[src/rtl/pulse_width_tracer_if.sv]
// Signal bundle between a pulse_width_tracer and the logic driving its strobe
// inputs and consuming its per-channel classification results.
interface pulse_width_tracer_if #(
  parameter int CHANNELS = 4,
  parameter int CNT_W    = 1
);
  logic                      en;
  logic [CHANNELS-1:0]       noisy_in;
  logic [CHANNELS-1:0]       pulse_detected;
  logic [CHANNELS-1:0]       pulse_rejected;
  logic [CHANNELS*CNT_W-1:0] pulse_width;

  modport master (
    output en, noisy_in,
    input  pulse_detected, pulse_rejected, pulse_width
  );

  modport slave (
    input  en, noisy_in,
    output pulse_detected, pulse_rejected, pulse_width
  );
endinterface

[src/rtl/pulse_width_tracer.sv]
// Per-channel high-run classifier: each completed run is reported as accepted
// (with its width) or rejected against the window [MIN_WIDTH, MAX_WIDTH].
module pulse_width_tracer #(
  parameter int CHANNELS  = 4,
  parameter int MIN_WIDTH = 1,
  parameter int MAX_WIDTH = 1
) (
  input  logic                 clk,
  input  logic                 rst,
  pulse_width_tracer_if.slave  bus
);
  localparam int CNT_W = $clog2(MAX_WIDTH + 1);
  localparam logic [CNT_W-1:0] MIN_C = CNT_W'(MIN_WIDTH);
  localparam logic [CNT_W-1:0] MAX_C = CNT_W'(MAX_WIDTH);

  typedef enum logic [1:0] {ARM, IDLE, HIGH, LONG} state_t;

  function automatic logic [CNT_W-1:0] sat_inc(input logic [CNT_W-1:0] c);
    return (c == MAX_C) ? c : c + CNT_W'(1);
  endfunction

  state_t                    state_p0 [CHANNELS];
  state_t                    state_d  [CHANNELS];
  logic [CNT_W-1:0]          cnt_p0   [CHANNELS];
  logic [CNT_W-1:0]          cnt_d    [CHANNELS];
  logic [CHANNELS-1:0]       det_p1, det_d;
  logic [CHANNELS-1:0]       rej_p1, rej_d;
  logic [CHANNELS*CNT_W-1:0] wid_p1, wid_d;

  // Stage 0: per-channel FSM and run counter, sampling noisy_in directly
  always_comb begin
    det_d = '0;
    rej_d = '0;
    wid_d = wid_p1;
    for (int i = 0; i < CHANNELS; i++) begin
      state_d[i] = state_p0[i];
      cnt_d[i]   = cnt_p0[i];
      if (!bus.en) begin
        state_d[i] = ARM;
        cnt_d[i]   = '0;
      end else begin
        unique case (state_p0[i])
          ARM: begin
            if (!bus.noisy_in[i]) state_d[i] = IDLE;
          end
          IDLE: begin
            if (bus.noisy_in[i]) begin
              state_d[i] = HIGH;
              cnt_d[i]   = CNT_W'(1);
            end
          end
          HIGH: begin
            if (bus.noisy_in[i]) begin
              // At the ceiling the counter holds and the run is already too long
              if (cnt_p0[i] == MAX_C) state_d[i] = LONG;
              else                    cnt_d[i]   = sat_inc(cnt_p0[i]);
            end else begin
              state_d[i] = IDLE;
              if (cnt_p0[i] >= MIN_C) begin
                det_d[i]                  = 1'b1;
                wid_d[i*CNT_W +: CNT_W]   = cnt_p0[i];
              end else begin
                rej_d[i] = 1'b1;
              end
            end
          end
          LONG: begin
            if (!bus.noisy_in[i]) begin
              state_d[i] = IDLE;
              rej_d[i]   = 1'b1;
            end
          end
          default: state_d[i] = ARM;
        endcase
      end
    end
  end

  // Stage 1: registered strobes and accepted widths
  always_ff @(posedge clk) begin
    if (rst) begin
      for (int i = 0; i < CHANNELS; i++) begin
        state_p0[i] <= ARM;
        cnt_p0[i]   <= '0;
      end
      det_p1 <= '0;
      rej_p1 <= '0;
      wid_p1 <= '0;
    end else begin
      for (int i = 0; i < CHANNELS; i++) begin
        state_p0[i] <= state_d[i];
        cnt_p0[i]   <= cnt_d[i];
      end
      det_p1 <= det_d;
      rej_p1 <= rej_d;
      wid_p1 <= wid_d;
    end
  end

  assign bus.pulse_detected = det_p1;
  assign bus.pulse_rejected = rej_p1;
  assign bus.pulse_width    = wid_p1;
endmodule

[src/flat_wrapper.sv]
// flat-port wrapper written by rule: the top's interface ports become plain ports
module pulse_width_tracer_flat 
#(
  parameter int CHANNELS  = 4,
  parameter int MIN_WIDTH = 1,
  parameter int MAX_WIDTH = 1
)
  (clk, rst, bus_en, bus_noisy_in, bus_pulse_detected, bus_pulse_rejected, bus_pulse_width);
  pulse_width_tracer_if #(.CHANNELS(CHANNELS)) bus_i ();
  input  logic clk;
  input  logic rst;
  input wire logic [$bits(bus_i.en)-1:0] bus_en;
  input wire logic [$bits(bus_i.noisy_in)-1:0] bus_noisy_in;
  output wire logic [$bits(bus_i.pulse_detected)-1:0] bus_pulse_detected;
  output wire logic [$bits(bus_i.pulse_rejected)-1:0] bus_pulse_rejected;
  output wire logic [$bits(bus_i.pulse_width)-1:0] bus_pulse_width;
  assign bus_i.en = bus_en;
  assign bus_i.noisy_in = bus_noisy_in;
  assign bus_pulse_detected = bus_i.pulse_detected;
  assign bus_pulse_rejected = bus_i.pulse_rejected;
  assign bus_pulse_width = bus_i.pulse_width;
  pulse_width_tracer #(.CHANNELS(CHANNELS), .MIN_WIDTH(MIN_WIDTH), .MAX_WIDTH(MAX_WIDTH)) u_core (.clk(clk), .rst(rst), .bus(bus_i));
endmodule
[config.mk]
export PLATFORM = asap7
export DESIGN_NAME = pulse_width_tracer_flat
export DESIGN_NICKNAME = d
export VERILOG_FILES = /design/src/rtl/pulse_width_tracer_if.sv /design/src/rtl/pulse_width_tracer.sv /design/src/flat_wrapper.sv
export SDC_FILE = /design/constraint.sdc
export NUM_CORES = 1
export LEC_CHECK = 0
export BUFFER_PORTS_ARGS = -buffer_cell BUFx2_ASAP7_75t_R
export CORE_UTILIZATION = 55
export CORNER = WC
export CTS_CLUSTER_SIZE = 8
export DETAILED_ROUTE_END_ITERATION = 6
export GPL_TIMING_DRIVEN = 0
export HOLD_SLACK_MARGIN = 3.0
export PLACE_DENSITY = 0.86
export SYNTH_ARGS = -nofsm -noshare
export SYNTH_HDL_FRONTEND = slang
export SYNTH_SLANG_ARGS = --single-unit
[constraint.sdc]
# times in ps, capacitances in fF
create_clock -name clk -period 760 [get_ports clk]
set_clock_uncertainty 5 [all_clocks]
set_input_delay 114 -clock clk [delete_from_list [all_inputs] [get_ports clk]]
set_output_delay 114 -clock clk [all_outputs]
set_load 0.5 [all_outputs]
==> results of run 1 <==
==> cell usage in the layout, fill, tap and decap left out, drive strengths merged <==
master	count
AND2	8
OA21	1
AO21	8
NOR2	3
DFFHQN	24
INV	26
AND4	1
AOI21	4
XOR2	4
AND3	4
NAND2	1
BUF	33
OA211	7
AO32	4
==> cell type report <==
| class | instances | area, µm² |
|---|---|---|
| fillers | 137 | 7.80 |
| flip-flops and latches | 24 | 7.00 |
| multi-input cells | 45 | 4.75 |
| repair buffers | 18 | 1.31 |
| inverters | 26 | 1.17 |
| plain buffers | 12 | 1.11 |
| well taps | 36 | 1.05 |
| clock buffers | 3 | 0.219 |
==> critical path: cells and delay by family, from the launching register on <==
family,cells,cell delay (ps)
flip-flops,1,85
buffers and inverters,2,49
==> kinds of logic after synthesis <==
group                  share of synthesized area [%]
AO/OA/AOI/OAI                                   18.2
AND/OR/NAND/NOR                                 11.1
buffers and inverters                           16.2
flip-flops                                      49.9
XOR/XNOR                                        4.57
==> final timing paths <==
kind	startpoint	end	slack, ps	cells past startpoint
setup / recovery	u_core.bus.pulse_width[3]	bus_pulse_width[3]	437	2
hold / removal	bus_noisy_in[0]	u_core.state_p0[0][0]	50	2
setup reg to reg	u_core.state_p0[0][1]	u_core.bus.pulse_width[0]	491	4
hold reg to reg	u_core.cnt_p0[0]	u_core.bus.pulse_rejected[0]	96	1
==> state kept, by name (all words and copies together) (netlist names) <==
signal,flops
u_core.bus.pulse_rejected,4
u_core.cnt_p0,4
u_core.bus.pulse_detected,4
u_core.state_p0,8
u_core.bus.pulse_width,4
==> cell usage after synthesis <==
cell / number
BUFx2: 8
BUFx12f: 1
AND3x1: 4
AO32x1: 4
OA21x2: 1
AOI21x1: 4
AO21x1: 8
BUFx3: 3
DFFHQNx1: 24
AND2x4: 1
NAND2x1: 1
AND4x1: 1
AND2x2: 7
INVx1: 25
OA211x2: 7
INVx3: 1
XOR2x2: 4
NOR2x1: 3
==> power breakdown <==
part           switching [µW]  internal [µW]
registers               0.373           29.6
logic                    1.50           1.58
clock network            7.99           3.21
==> layer usage <==
metal | vias up | part of all wire, % | global-route usage (%)
M3 | 25 | 53 | 11.3
M4 | 15 | 4.8 | 1.75
M6 | 0 | 0 | 0
M1 | 370 | - | -
M5 | 0 | 5.3 | 2.65
M7 | - | 0 | 0
M2 | 433 | 36 | 8.14
==> per-stage QoR <==
step,util (%),setup slack [ps],cells
floorplan,-,480,107
CTS,68.0,435,164
finish,68.0,437,164
global placement,67.1,435,161
detailed placement,67.1,433,161
global route,68.0,427,164
==> metrics.md, run 1 <==
| Metric | Value |
|---|---|
| Status | `finished clean` |
| Final period util | `approximately 42%` |
| Largest net degree at the start of global routing | `13` |
| WP data arrival | `204 ps` |
| Share of layout cells above drive strength 1 | `42.2%` |
| Worst EP required | `641 ps` |
| N_diodes | `0` |
| Fmax | `3.10 GHz` |
| Avg WL per Cell | `1.15 µm` |
| Overall routing resource usage | `4.91%` |
| Setup repair after global routing missed its margin | `no` |
| Crit-path cells | `INVx1, BUFx2` |
| Wl on M2 | `68 µm` |
| Endpoints failing setup | `0` |
| Buffer count from post-CTS setup fixing | `0` |
| Clk pin slew, worst setup/hold paths | `57 ps` |
| Slowest stage delay, CP | `85 ps` |
| DP Area | `approximately 16 µm²` |
| DP Wirelength | `between 150 and 200 µm` |
| FF+latch count, synth | `24` |
| VDD IR max | `0.00154 V` |
| Cts-stage hold buffer count | `0` |
| IO buf count | `18` |
| M3 wire length | `approximately 100 µm` |
| Synth cell types | `18` |
| Final Slew Violations | `0` |
| Power Dens Cells | `2680 nW/µm²` |
| Critical Path End Type | `output port` |
| Top cell type's share of synthesized area | `~50%` |
| Minimum clock period | `323 ps` |
| Die Span Y | `7.05 µm` |
| Clk root buf | `BUFx2` |
| Max-slew headroom | `73.0%` |
| Max-cap violations | `0` |
| Longest Clk Path Bufs | `2` |
| Setup TNS | `0 ps` |
| Avg Synthesized Cell Area | `0.131 µm²` |
| Number of global-route vias before repair | `832` |
| Hold WS | `50.1 ps` |
| Critical Path Slowest Stage Cell | `DFFHQNx1` |
| WL M4 | `~9 µm` |
| Post-route cell area | `16.6 µm²` |
| Drt pass-1 iters | `2` |
| Most area-hungry cell type in the Yosys netlist | `DFFHQNx1` |
| WL final | `189 µm` |
| Final Hold Fails | `0` |
| Io pins | `19` |
| Synth area leaders | `DFFHQNx1 50%, INVx1 7.8%, OA211x2 5.8%, AO21x1 5.0%, XOR2x2 4.6%` |
| Total core area | `24.4 µm²` |
| Lkg Pwr | `approximately 0.23 µW` |
| Antenna-violating nets left | `0` |
| CTS tree | `done` |
| Die Span X | `7.05 µm` |
| CTS Buf Count | `3` |
| Worst Setup Path Type | `flip-flop to output port` |
| Slew @ Worst Pin | `86.3 ps` |
| Yosys warning count | `1` |
| Mapped Area | `14.0 µm²` |
| H-tree depth | `1` |
| CTS sink cnt | `24` |
| Nets | `137` |
| Syn-to-layout area delta | `18.4%` |
| Critical Path Start Type | `flip-flop` |
| Seq/Total Area, Yosys | `between 40 and 50%` |
| Vias per cell | `5.14` |
| Total power | `44.5 µW` |
| 1st-iter DRT viols | `10` |
| Syn nets | `114` |
| Worst Path Max Fanout | `2` |
| Hold WC Path Type | `input port to flip-flop` |
| FP Rows | `18` |
| Initial Util | `57.5%` |
| Synthesized instance count | `about 110` |
| DRC viols | `0` |
| Area of the die | `49.7 µm²` |
| Global-route wire length before repair | `315 µm` |
| Worst-Skew Late Latency | `70 ps` |
| GR Overflow Total | `0` |
| Final RePlAce weighted congestion | `0.465` |
| Post_cts resized | `0` |
| Vias | `843` |
(Power assumes the default switching activity.)
==> run 2, diff against run 1 <==
Settings changed: CORE_UTILIZATION 55 to 49, PLACE_DENSITY 0.86 to 0.81.
Clock period 760 ps to 280 ps, I/O delays scaled along.
==> run 2 against run 1 <==
Critical path depth increased by 2. Largest cell class unchanged. Highest routed layer unchanged. Register-to-register slack worse by 480 ps. Largest power group unchanged. Sequential share of layout area fell by 1.8 points. Critical endpoint is now u_core.bus.pulse_width[0]. Critical path type is now flip-flop to flip-flop. Count of clock-buffer cells in the layout is 1 higher. Power grew to 2.9 times the previous value. Combinational power increased to 3.1 times the previous value.
==> metrics.md, run 2 (synthesized netlist as in run 1, its figures left out) <==
| Metric | Value |
|---|---|
| GR Overflow Total | `0 (unchanged)` |
| Syn-to-layout area delta | `23.8%` |
| Hold WC Path Type | `input port to flip-flop` |
| WP data arrival | `319 ps (+115 ps)` |
| CTS Buf Count | `3 (unchanged)` |
| Final Slew Violations | `0 (unchanged)` |
| IO buf count | `18 (unchanged)` |
| Commonest non-fill, non-tap cell in the layout | `BUFx2` |
| Clk pin slew, worst setup/hold paths | `61 ps (+4 ps)` |
| Io pins | `19 (unchanged)` |
| Wl on M2 | `67 µm (-1.5%)` |
| Setup TNS | `0 ps (unchanged)` |
| Total power | `128 µW (+190%)` |
| Top reg by flops | `u_core.state_p0` |
| Worst Path Buf+Inv | `2 (unchanged)` |
| Setup repair after global routing missed its margin | `no` |
| Antenna-violating nets left | `0 (unchanged)` |
| Largest net degree at the start of global routing | `14 (+1)` |
| Clk root buf | `BUFx2` |
| WL M4 | `17 µm (+89%)` |
| Power Dens Cells | `7400 nW/µm² (+180%)` |
| DRC viols | `0 (unchanged)` |
| Die Span X | `7.35 µm (+4.3%)` |
| N_diodes | `0 (unchanged)` |
| Initial Util | `51.7% (-5.8 points)` |
| CP delay by family, top | `flip-flops` |
| Longest Clk Path Bufs | `2 (unchanged)` |
| Final Hold Fails | `0 (unchanged)` |
| Critical Path End Type | `flip-flop` |
| Max-slew headroom | `73.5% (+0.46 points)` |
| Endpoints failing setup | `0 (unchanged)` |
| Vias | `891 (+5.7%)` |
| Drt pass-1 iters | `2 (unchanged)` |
| Buffer count from post-CTS setup fixing | `0 (unchanged)` |
| Hold WS | `19.7 ps (-30.4 ps)` |
| 1st-iter DRT viols | `7 (-3)` |
| Overall routing resource usage | `4.92% (+0.011 points)` |
| Slew @ Worst Pin | `84.8 ps (-1.48 ps)` |
| Fmax | `3.79 GHz` |
| H-tree depth | `1 (unchanged)` |
| Nets | `145 (+5.8%)` |
| Crit-path cells | `INVx1, AND4x1, AO32x1, BUFx2` |
| DP Wirelength | `153 µm (-0.26%)` |
| Final period util | `94.2%` |
| Die Span Y | `7.35 µm (+4.3%)` |
| Lkg Pwr | `0.241 µW (+4.1%)` |
| Max FFs per register | `8 (unchanged)` |
| Global-route wire length before repair | `332 µm (+5.4%)` |
| Most frequent cells in the layout | `37 x BUFx2, 25 x INVx1, 24 x DFFHQNx1` |
| Status | `finished clean` |
| FP Rows | `19 (+1)` |
| Worst-Skew Late Latency | `72 ps (about the same)` |
| Share of layout cells above drive strength 1 | `46.0% (+3.8 points)` |
| Worst Setup Path Type | `flip-flop to flip-flop` |
| Avg WL per Cell | `1.11 µm (-3.8%)` |
| Slowest stage delay, CP | `101 ps (+16 ps)` |
| Worst EP required | `335 ps (-306 ps)` |
| CTS tree | `done` |
| WL final | `194 µm (+2.6%)` |
| Area of the die | `54.0 µm² (+8.7%)` |
| Minimum clock period | `between 200 and 300 ps` |
| Filler cells | `146 (+6.6%)` |
| Final Util | `64.0% (-4.1 points)` |
| Total core area | `27.1 µm² (+11%)` |
| Critical Path Start Type | `flip-flop` |
| M3 wire length | `99 µm (-1.0%)` |
| CTS sink cnt | `24 (unchanged)` |
| Final RePlAce weighted congestion | `0.458 (-1.5%)` |
| VDD IR max | `0.00421 V (+170%)` |
| Max-cap violations | `0 (unchanged)` |
| Number of global-route vias before repair | `925 (+11%)` |
| Worst Path Max Fanout | `3 (+1)` |
| Post_cts resized | `0 (unchanged)` |
| Critical Path Slowest Stage Cell | `DFFHQNx1` |
| Vias per cell | `5.09 (-0.95%)` |
run 2: timing repair:
| action | CTS | global route |
|---|---|---|
| endpoints found under the hold margin | 4 | 0 |
| hold buffers | 8 | 0 |
| endpoints found under the setup margin | 0 | 0 |
run 2: power by group:
part	internal [µW]	leakage, µW	switching (µW)
combinational	5.39	0.176	4.43
clock	13.7	0.00471	23.2
sequential	80.4	0.0611	1.02
run 2: through the flow:
| stage | instance area [µm²] | setup slack, ps | cells |
|---|---|---|---|
| after detailed placement | 16.4 | 20.1 | 163 |
| after CTS | 17.4 | 16.2 | 175 |
| after floorplan | 14.0 | 28.3 | 107 |
| after global routing | 17.4 | 10.3 | 175 |
| final | 17.4 | 16.2 | 175 |
| after global placement | 16.4 | 23.9 | 163 |
run 2: tightest hold or removal path, stage by stage:
cell	delay (ps)
BUFx2	29
AND4x1	30
OA21x2	26
run 2: cell type report:
cell class	instances	area [µm²]	area share, %
buffer	12	1.11	6.38
clock buffer	4	0.335	1.93
inverter	26	1.17	6.72
multi-input combinational	45	4.75	27.4
sequential	24	7.00	40.3
tap	38	1.11	6.38
timing repair buffer	26	1.90	10.9
run 2: layer usage:
| layer | vias up | global-route usage (%) | share of wire [%] |
|---|---|---|---|
| M1 | 387 | - | - |
| M2 | 458 | 7.94 | 35 |
| M3 | 33 | 11.3 | 51 |
| M4 | 13 | 2.50 | 8.8 |
| M5 | 0 | 2.14 | 4.6 |
| M6 | 0 | 0 | 0 |
| M7 | - | 0 | 0 |
run 2: worst paths after layout:
path         cells after the start                      endpoint                   from  slack, ps
max                              4     u_core.bus.pulse_width[0]  u_core.state_p0[0][1]         16
min                              3  u_core.bus.pulse_rejected[0]                 bus_en         20
min reg2reg                      2         u_core.state_p0[3][0]       u_core.cnt_p0[3]         96
max reg2reg                      4     u_core.bus.pulse_width[0]  u_core.state_p0[0][1]         16
